File: config.mk
export PLATFORM = ihp-sg13g2
export DESIGN_NAME = snow64_mem_req_queue
export DESIGN_NICKNAME = d
export VERILOG_FILES = /design/src/rtl/snow64_mem_req_queue.sv
export SDC_FILE = /design/constraint.sdc
export NUM_CORES = 1
export LEC_CHECK = 0
export BUFFER_PORTS_ARGS = -buffer_cell sg13g2_buf_2
export CAP_MARGIN = 20
export CORE_MARGIN = 20
export CORE_UTILIZATION = 56
export CTS_CLUSTER_DIAMETER = 100
export DETAILED_ROUTE_END_ITERATION = 6
export HOLD_SLACK_MARGIN = 0.06
export MAX_ROUTING_LAYER = Metal4
export PLACE_DENSITY = 0.84
export SLEW_MARGIN = 20
export SYNTH_ARGS = -nofsm -noshare
export SYNTH_HDL_FRONTEND = slang
export SYNTH_SLANG_ARGS = --single-unit
File: constraint.sdc
create_clock -name clk -period 1.78 [get_ports clk]
set_input_delay 0.178 -clock clk [delete_from_list [all_inputs] [get_ports clk]]
set_output_delay 0.178 -clock clk [all_outputs]
set_load 0.01 [all_outputs]
File: src/rtl/snow64_mem_req_queue.sv
// In-order request FIFO between the LAR file and the memory bus guard's data ports.
// Issues one request at a time, holds it until accepted, then returns a one-cycle completion.
module snow64_mem_req_queue #(
  parameter int unsigned DEPTH  = 4,
  parameter int unsigned ADDR_W = 64,
  parameter int unsigned DATA_W = 256
) (
  input  logic              clk,
  input  logic              rst_n,
  input  logic              in_req_valid,
  input  logic              in_req_is_write,
  input  logic [ADDR_W-1:0] in_req_addr,
  input  logic [DATA_W-1:0] in_req_data,
  output logic              out_req_ready,
  output logic              out_guard_rd_req,
  output logic              out_guard_wr_req,
  output logic [ADDR_W-1:0] out_guard_addr,
  output logic [DATA_W-1:0] out_guard_wr_data,
  input  logic              in_guard_rd_valid,
  input  logic              in_guard_rd_cmd_accepted,
  input  logic [DATA_W-1:0] in_guard_rd_data,
  input  logic              in_guard_wr_valid,
  input  logic              in_guard_wr_cmd_accepted,
  output logic              out_done_valid,
  output logic              out_done_is_write,
  output logic [DATA_W-1:0] out_done_data,
  output logic              out_busy
);

  localparam int unsigned PtrW = $clog2(DEPTH);
  localparam int unsigned CntW = PtrW + 1;

  typedef enum logic [1:0] {
    StIdle,
    StIssue,
    StWaitDone
  } stateT;

  stateT              state;
  logic [PtrW-1:0]    wrPtr;
  logic [PtrW-1:0]    rdPtr;
  logic [CntW-1:0]    count;
  logic               curIsWrite;

  logic               memIsWrite [DEPTH];
  logic [ADDR_W-1:0]  memAddr    [DEPTH];
  logic [DATA_W-1:0]  memData    [DEPTH];

  logic               headIsWrite;
  logic               issuing;
  logic               doPush;
  logic               headAccepted;
  logic               headValid;
  logic               curValid;

  // Ready depends only on registered count, so a same-cycle pop never opens a slot early.
  assign out_req_ready = (count != CntW'(DEPTH));
  assign doPush        = in_req_valid && out_req_ready;
  assign out_busy      = (count != '0) || (state != StIdle);

  // Guard-facing decode of the registered state and FIFO head; held steady through StIssue.
  assign headIsWrite       = memIsWrite[rdPtr];
  assign issuing           = (state == StIssue);
  assign out_guard_rd_req  = issuing && !headIsWrite;
  assign out_guard_wr_req  = issuing && headIsWrite;
  assign out_guard_addr    = issuing ? memAddr[rdPtr] : '0;
  assign out_guard_wr_data = (issuing && headIsWrite) ? memData[rdPtr] : '0;

  // Only the port matching the request in flight is listened to.
  assign headAccepted = issuing &&
                        (headIsWrite ? in_guard_wr_cmd_accepted : in_guard_rd_cmd_accepted);
  assign headValid    = headIsWrite ? in_guard_wr_valid : in_guard_rd_valid;
  assign curValid     = curIsWrite ? in_guard_wr_valid : in_guard_rd_valid;

  // Payload storage; contents are don't-care until pushed, so no reset needed.
  always_ff @(posedge clk) begin
    if (doPush) begin
      memIsWrite[wrPtr] <= in_req_is_write;
      memAddr[wrPtr]    <= in_req_addr;
      memData[wrPtr]    <= in_req_data;
    end
  end

  always_ff @(posedge clk) begin
    if (!rst_n) begin
      state             <= StIdle;
      wrPtr             <= '0;
      rdPtr             <= '0;
      count             <= '0;
      curIsWrite        <= 1'b0;
      out_done_valid    <= 1'b0;
      out_done_is_write <= 1'b0;
      out_done_data     <= '0;
    end else begin
      out_done_valid    <= 1'b0;
      out_done_is_write <= 1'b0;
      out_done_data     <= '0;

      if (doPush) wrPtr <= wrPtr + PtrW'(1);
      if (headAccepted) rdPtr <= rdPtr + PtrW'(1);

      case ({doPush, headAccepted})
        2'b10:   count <= count + CntW'(1);
        2'b01:   count <= count - CntW'(1);
        default: count <= count;
      endcase

      case (state)
        StIdle: begin
          if (count != '0) state <= StIssue;
        end
        StIssue: begin
          if (headAccepted) begin
            curIsWrite <= headIsWrite;
            if (headValid) begin
              out_done_valid    <= 1'b1;
              out_done_is_write <= headIsWrite;
              out_done_data     <= headIsWrite ? '0 : in_guard_rd_data;
              state             <= StIdle;
            end else begin
              state <= StWaitDone;
            end
          end
        end
        StWaitDone: begin
          if (curValid) begin
            out_done_valid    <= 1'b1;
            out_done_is_write <= curIsWrite;
            out_done_data     <= curIsWrite ? '0 : in_guard_rd_data;
            state             <= StIdle;
          end
        end
        default: state <= StIdle;
      endcase
    end
  end

endmodule

==> flow_summary.ini, run 1 <==
[status]
status = complete, but fails checks
violations = fanout limit, setup timing

[pwr]
p_per_area_nw_per_um2 = 764.0
finalPower_uw = 130800
p_leak_uw = 4.892
ir_drop_v = 0.01700

[logic_synthesis]
ys_seq_elements = 1554
ys_warn_count = 1
syn_inst = 4113
synth_area_um2 = 123300
ys_types = 31
syn_area_per_cell_um2 = 29.98
ys_seq_area_share_pct = 61.73

[floorplanning]
die_h_um = 509.3
die_area_um2 = 259400
rows = 123
core_um2 = 218000
tap_cells = 0
start_util_pct = 56.56
boundaryPins = 1166
die_w_um = 509.3

[sta]
tightest_slew_ns = 0.3354
period_share_pct = 102.0
drv_fanout = 1
clock.fmax_mhz = 550.8
layout_min_cycle_time_ns = 1.816
skew_ns = 0.02184
slew_headroom_pct = 86.62
final_hold_viol_count = 0
finalSetupViolCount = 33
worst_slack_ns = -0.03560
rsz0062_at_grt = yes
finalMaxSlewViolations = 0

[grt]
grt_pass1_vias = 51360
grt_pass1_wl_mm = 477.2
track_usage_pct = 22.51
antenna_found_initial = 10
grt_max_degree = 17
gr-total-overflow = 0

[drt]
first_pass_iters = 7
wl_per_cell_um = 46.46
drc_errors = 0
drtAntennaViolNets = 0
via_per_inst = 6.561
drt-total-wl_mm = 368.7
drtIter0Drc = 5147
vias = 52070

[critical_path]
critPathCaptureType = output pin
start_kind = flip-flop
crit_fanout = 8
path_class = reg2out
ff2ff_setup_slack_ns = 0.04
critical_path_arrival_ns = 1.64
cp.required_ns = 1.60

[clock_network]
cts_inserted_buffers = 245
clkLatencyLatePin_ns = 0.44
cts_max_level = 5
cts_buffer_depth = 4
cts-root-buf = buf_16
clkTransAtPathRegs_ns = 0.03
cts_tree = built
cts_sinks = 1554

[placed_design]
dpl_worst_slack_ns = -0.1047
numPortBuffers = 1165
dp_cells = 7032
gp_congestion = 0.8475
dpl.hpwl_mm = 221.3

[cells_and_area]
layout_commonest_cell = tiehi
drive_gt1_share_pct = 23.43
final_net_count = 8505
stdcell_count = 7936
layout_common_cells = tiehi, dfrbpq_1, mux2_1
syn2layout_area_growth_pct = 38.78

[run]
drv_cap = 0

[hold_path]
hold_class = in2reg
[final timing paths]
path / from / endpoint / cells past startpoint
worst max register to register: flip-flop / out_done_data[201] / 11
worst min-delay path: in_guard_rd_data[41] / out_done_data[41] / 3
worst min register to register: memData[1][169] / memData[1][169] / 1
worst max-delay path: flip-flop / out_guard_wr_data[12] / 9
[critical path, cell delays in order, from the launching register on]
cell      delay (ns)
dfrbpq_2        0.22
mux4_1          0.25
and2_2          0.14
buf_16          0.10
buf_8           0.08
buf_16          0.07
buf_16          0.08
buf_16          0.08
and2_2          0.10
buf_2           0.09
[cell usage after synthesis]
| cell | count | area (µm²) |
|---|---|---|
| dfrbpq_1 | 1554 | 76130 |
| mux2_1 | 1287 | 23350 |
| and2_1 | 582 | 5280 |
| mux4_1 | 321 | 12230 |
| buf_8 | 147 | 3467 |
| buf_2 | 61 | 553.4 |
| buf_1 | 40 | 290.3 |
| buf_4 | 40 | 580.6 |
| buf_16 | 18 | 816.5 |
| nor2_1 | 11 | 79.83 |
| nand3_1 | 5 | 45.36 |
| o21ai_1 | 5 | 45.36 |
| xnor2_1 | 5 | 72.58 |
| a21oi_1 | 4 | 36.29 |
| nand2_1 | 4 | 29.03 |
| nor2_2 | 4 | 43.55 |
| inv_1 | 3 | 16.33 |
| nand2b_1 | 3 | 27.22 |
| nand3b_1 | 3 | 38.10 |
| nor2b_1 | 3 | 27.22 |
| a22oi_1 | 2 | 21.70 |
| nor3_2 | 2 | 32.66 |
| a21oi_2 | 1 | 14.52 |
| a221oi_1 | 1 | 14.52 |
| inv_2 | 1 | 7.258 |
| nand2_2 | 1 | 10.89 |
| nor2b_2 | 1 | 12.70 |
| or2_1 | 1 | 9.072 |
| or4_1 | 1 | 14.52 |
| tiehi | 1 | 7.258 |
| xor2_1 | 1 | 14.52 |
[cells by family after synthesis]
kind of cell	count (synthesis)	synth area share, %
AOI/OAI and AO/OA	13	0.1073
xor gates and xnor gates	6	0.07062
buffers and inverters	310	4.648
DFF	1554	61.73
muxes	1608	28.85
other	1	0.005885
and+or+nand+nor	621	4.582
[final cells by class]
class	instances	area [µm²]
inverters	4	23.59
multi-input cells	2248	41560
fillers	6370	46900
tie cells	1554	11280
diodes	10	54.43
flip-flops and latches	1554	76130
repair buffers	2314	30690
clock buffers	251	11390
clock inverters	1	10.89
[state kept, by name, summed over array words and instances, names as in the netlist, named ones only]
name	count
curIsWrite	1
rdPtr	2
memData	1024
out_done_is_write	1
state	2
memIsWrite	4
out_done_data	256
out_done_valid	1
wrPtr	2
memAddr	256
count	3
[routing by layer]
metal   global-route usage, %  up-vias  wire length [µm]
Metal5                      -        -                 0
Metal3                  22.87     3333            144400
Metal4                  3.288        0             36360
Metal1                      -    22480                 -
Metal2                  41.29    26260            188000
[repair_timing]
item                                    CTS  global route
pin swaps                                 3            30
hold buffers                            586             0
resized for setup                       414           252
endpoints found under the hold margin  1552             0
setup endpoints to repair               376           416
setup buffers                            14            50
[through the flow]
step | hold slack, ns | TNS [ns] | utilization [%] | cell area [µm²]
global route | 0.1507 | -37.97 | 78.49 | 171100
CTS | 0.1367 | -18.71 | 77.13 | 168200
detailed placement | 0.3091 | -3.312 | 66.13 | 144200
floorplan | 0.2645 | 0 | - | 134600
global placement | 0.3076 | 0 | 66.11 | 144100
finish | 0.2716 | -0.3755 | 78.49 | 171100
[where the power goes]
group | internal [µW] | switching [µW] | total (µW)
Sequential | 64400 | 5600 | 70000
Combinational | 17900 | 11000 | 28900
Clock | 20500 | 11300 | 31800
Total | 103000 | 27900 | 131000
Note: power is estimated with default switching activity, not from simulation.
==> run 2: changes to the inputs <==
- clock period: 1.78 -> 1.8 ns (I/O delays scaled with it)
==> run 2 against run 1 <==
Compared with the run above: the run still ends with fanout limit, setup timing unresolved; critical path depth rose by 3; die area stayed put; power shrank 2.1%; clock skew fell by 0.0014 ns; via count is 0.72% lower; combinational power decreased by 5%; setup slack improved by 0.0059 ns; non-clock buffer count fell by 11; critical endpoint is now out_done_data[182]; largest cell class unchanged.
==> flow_summary.ini, run 2 (same netlist as run 1, synthesis figures left out) <==
[grt]
grt_max_degree = 17
gr-total-overflow = 0
grt_pass1_vias = 51290
antenna_found_initial = 6
grt_pass1_wl_mm = 472.7
track_usage_pct = 22.23

[drt]
wl_metal2_mm = 185.6
first_pass_iters = 5
drtIter0Drc = 5003
drc_errors = 0
drtAntennaViolNets = 0
metal4_length_mm = 32.52
wl_per_cell_um = 45.57
wl_metal3_mm = 142.8
vias = 51690
drt-total-wl_mm = 360.9
via_per_inst = 6.526

[critical_path]
cp.required_ns = 2.11
path_common_cell = buf_1
critPathTopFamily = buffers and inverters
start_kind = flip-flop
crit_chain = mux4_1 > buf_1 > buf_1 > buf_2 > nor2_2 > o21ai_1 > nor2_2 > buf_8 > buf_8 > buf_1 > buf_1 > and2_1
crit_fanout = 8
path_buf_inv = 7
critical_path_arrival_ns = 2.14
path_class = reg2reg
max_stage_delay_ns = 0.25
cp_slowest_cell = buf_1
critPathCaptureType = flip-flop

[floorplanning]
start_util_pct = 56.56
boundaryPins = 1166
rows = 123
die_w_um = 509.3
die_h_um = 509.3
die_area_um2 = 259400
core_um2 = 218000
tap_cells = 0

[sta]
finalMaxSlewViolations = 0
tightest_slew_ns = 0.3458
layout_min_cycle_time_ns = 1.830
slew_headroom_pct = 86.21
finalSetupViolCount = 10
clock.fmax_mhz = 546.5
period_share_pct = 101.7
drv_fanout = 1
skew_ns = 0.02045
final_hold_viol_count = 0
rsz0062_at_grt = yes
tns_ns = -0.1412
worst_slack_ns = -0.02973

[cells_and_area]
largest_registers = memData (1024), memAddr (256), out_done_data (256)
drive_gt1_share_pct = 22.74
layout_commonest_cell = tiehi
syn2layout_area_growth_pct = 37.35
largest_reg_flops = 1024
layout_common_cells = tiehi, dfrbpq_1, mux2_1
final_net_count = 8494
regMostFlops = memData

[pwr]
p_per_area_nw_per_um2 = 755.5
ir_drop_v = 0.02738
p_leak_uw = 4.940
finalPower_uw = 128000

[clock_network]
cts-root-buf = buf_16
clkTransAtPathRegs_ns = 0.03
cts_inserted_buffers = 245
clkLatencyLatePin_ns = 0.44
cts_sinks = 1554
cts_tree = built
cts_buffer_depth = 4
cts_max_level = 5

[placed_design]
gp_congestion = 0.7835
dpl.hpwl_mm = 220.5
dpl_worst_slack_ns = -0.04921
numPortBuffers = 1165

[hold_path]
hold_class = in2reg

[run]
drv_cap = 0

[status]
violations = fanout limit, setup timing
status = complete, but fails checks
[run 2: cell count changes in the layout (fill, tap and decap cells not counted), sizes merged]
cell	delta
buf	-14
dlygate4sd3	+3
inv	+1
antennanp	-5
[run 2: where the power goes]
group | total, µW | internal (µW) | switching, µW
combinational | 27400 | 16800 | 10600
clock | 31400 | 20300 | 11200
sequential | 69100 | 63700 | 5400
[run 2: layer usage]
metal   vias up  part of all wire, %  track usage, %
Metal5        -                    0               -
Metal4        0                  9.0           2.131
Metal3     3134                   40           22.98
Metal2    26100                   51           41.40
Metal1    22450                    -               -
[run 2: final cells by class]
class | count | area [µm²]
tie | 1554 | 11280
timing repair buffer | 2303 | 29000
sequential | 1554 | 76130
clock buffer | 251 | 11360
clock inverter | 2 | 16.33
antenna | 5 | 27.22
multi-input combinational | 2248 | 41550
fill | 6512 | 48650
inverter | 4 | 23.59
[run 2: path summary, 6_finish.rpt]
check	start	to	slack [ns]	depth (start not counted)
hold / removal	in_guard_rd_data[44]	out_done_data[44]	0.28	3
hold reg to reg	memData[3][15]	memData[3][15]	0.31	1
setup reg to reg	flip-flop	out_done_data[182]	-0.03	12
setup / recovery	flip-flop	out_done_data[182]	-0.03	12
[run 2: tightest hold or removal path: stages]
cell and delay (ns):
dlygate4sd3_1 0.36, buf_2 0.08, and2_1 0.07
[run 2: through the flow]
stage | hold slack [ns] | instance area (µm²) | cells | utilization [%]
2_1_floorplan | 0.2665 | 134600 | 5666 | -
3_3_place_gp | 0.3074 | 143900 | 7018 | 65.98
3_5_place_dp | 0.3094 | 143900 | 7020 | 65.98
4_1_cts | 0.1427 | 167500 | 7871 | 76.82
5_1_grt | 0.1551 | 169400 | 7921 | 77.69
6_report | 0.2800 | 169400 | 7921 | 77.69
[run 2: timing repair]
action / 4_1_cts / 5_1_grt
setup buffers: 10 / 45
pin swaps: 5 / 58
endpoints found under the hold margin: 1554 / 0
hold buffers: 588 / 0
setup endpoints to repair: 322 / 365
gates resized for setup: 383 / 153
==> run 3: changes to the inputs <==
- CORE_ASPECT_RATIO: default -> 1.25
- CORE_UTILIZATION: 56 -> 32
- PLACE_DENSITY: 0.84 -> 0.53
==> run 3 against run 2 <==
Compared with the run above: clock power down 2%; via count fell by 16%; highest routed layer unchanged; the run still ends with fanout limit, setup timing unresolved; first-iteration DRC count is 66% lower.
==> flow_summary.ini, run 3 (same netlist as run 1, synthesis figures left out) <==
[floorplanning]
die_area_um2 = 436900
start_util_pct = 32.30
die_w_um = 595.2
die_h_um = 734.1
core_um2 = 381700
rows = 182
tap_cells = 0
boundaryPins = 1166

[clock_network]
cts_max_level = 5
cts_inserted_buffers = 245
cts_sinks = 1554
clkTransAtPathRegs_ns = 0.03
clkLatencyLatePin_ns = 0.46
cts_buffer_depth = 4
cts_tree = built
cts-root-buf = buf_16

[sta]
tns_ns = -0.2440
clock.fmax_mhz = 535.8
worst_slack_ns = -0.06629
finalSetupViolCount = 11
slew_headroom_pct = 87.56
tightest_slew_ns = 0.3119
drv_fanout = 2
skew_ns = 0.01885
period_share_pct = 103.7
finalMaxSlewViolations = 0
layout_min_cycle_time_ns = 1.866
final_hold_viol_count = 0
rsz0062_at_grt = yes

[critical_path]
cp-endpoint = out_guard_wr_data[133]
critPathTopFamily = buffers and inverters
crit_fanout = 7
ff2ff_setup_slack_ns = 0.03
max_stage_delay_ns = 0.36
worstRegToRegCells = 10
rr_startpoint = count[0]
crit_chain = buf_2 > buf_16 > buf_8 > buf_4 > mux4_1 > and2_1 > buf_2
critPathCaptureType = output pin
path_depth = 7
path_class = reg2out
path_common_cell = buf_2
path_buf_inv = 5
r2r-end = memData[2][217]
start_kind = flip-flop
cp.required_ns = 1.62
cp_slowest_cell = mux4_1
critical_path_arrival_ns = 1.69

[pwr]
p_leak_uw = 14.69
clock_power_share_pct = 24.7
internal_power_uw = 100800
ir_drop_v = 0.01979
pwr-share-seq_pct = 54.1
comb_power_share_pct = 21.2
p_per_area_nw_per_um2 = 730.0
p_sw_share_pct = 19.64
p_sw_uw = 24640

[grt]
grt_pass1_wl_mm = 430.3
track_usage_pct = 12.07
antenna_found_initial = 25
gr-total-overflow = 0
grt_max_degree = 17
grt_pass1_vias = 48980

[cells_and_area]
largest_registers = memData (1024), memAddr (256), out_done_data (256)
regMostFlops = memData
layout_commonest_cell = tiehi
multiInputGateArea_um2 = 41530
syn2layout_area_growth_pct = 39.36
drive_gt1_share_pct = 22.94
layout_common_cells = tiehi, dfrbpq_1, mux2_1
final_net_count = 8620
seq_area_um2 = 76130
largest_reg_flops = 1024
n_fill_cell = 21060
stdcell_count = 8077

[run]
drv_cap = 0

[drt]
vias = 43510
via_per_inst = 5.387
drc_errors = 0
drtAntennaViolNets = 0
drtIter0Drc = 1706
wl_per_cell_um = 38.24
first_pass_iters = 5
drt-total-wl_mm = 308.8

[status]
violations = fanout limit, setup timing
status = complete, but fails checks

[placed_design]
dpl.hpwl_mm = 238.2
dpl_worst_slack_ns = -0.005621
numPortBuffers = 1165
dp_cells = 7066
gp_congestion = 0.7473

[hold_path]
hold_class = in2reg
[run 3: cell types whose count changed in the layout (fill, tap and decap cells not counted), sizes merged]
| cell | delta |
|---|---|
| inv | +3 |
| antennanp | +28 |
| buf | +47 |
| dlygate4sd3 | +78 |
[run 3: area by class of cell]
class	count	area share [%]
diodes	33	0.1045
clock buffers	250	6.586
clock inverters	5	0.02217
inverters	4	0.01372
multi-input cells	2248	24.16
flip-flops and latches	1554	44.30
tie cells	1554	6.562
repair buffers	2429	18.25
[run 3: worst min-delay path by stage]
stage,startpoint,slack [ns],endpoint,cells past startpoint
finish,in_guard_rd_data[75],0.26,out_done_data[75],3
global route,in_guard_rd_data[181],0.06,out_done_data[181],3
CTS,in_req_data[231],0.06,memData[3][231],3
detailed placement,memAddr[0][5],0.31,memAddr[0][5],1
global placement,memData[2][110],0.31,memData[2][110],1
floorplan,in_guard_rd_data[0],0.27,out_done_data[0],1
[run 3: worst register-to-register path, stage by stage (launching register included)]
cell and delay (ns):
dfrbpq_1 0.24, nor2_2 0.09, a21oi_2 0.14, inv_2 0.06, nor3_2 0.12, buf_4 0.19
buf_8 0.10, buf_1 0.22, buf_2 0.21, buf_8 0.13, mux2_1 0.16
[run 3: metal layers]
layer | routed length (µm) | global-route usage (%)
Metal3 | 143100 | 14.66
Metal4 | 4348 | 0.3514
Metal5 | 0 | -
Metal2 | 161300 | 20.58
[run 3: stage by stage]
stage          cell area [µm²]  util (%)  total power (µW)  hold slack [ns]
2_1_floorplan           134600         -             83340           0.2665
3_3_place_gp            144800     37.93             91120           0.3076
3_5_place_dp            144800     37.93             91400           0.3093
4_1_cts                 170500     44.67            125700          0.06015
5_1_grt                 171800     45.01            130100          0.06039
6_report                171900     45.02            125500           0.2560
[run 3: power by group through the flow]
stage | clock (µW) | sequential, µW | combinational, µW
floorplan | 0 | 66600 | 16800
global placement | 0 | 68200 | 22900
detailed placement | 0 | 68400 | 23000
CTS | 31300 | 68000 | 26300
global route | 32600 | 68900 | 28600
finish | 30900 | 67900 | 26600
[run 3: timing repair]
action                                  4_1_cts  5_1_grt
pin swaps                                     9       19
resized for setup                           421       89
endpoints found under the setup margin      330      372
setup buffers                                42       22
endpoints found under the hold margin      1554        8
hold buffers                                658        8
gates cloned                                  0        0
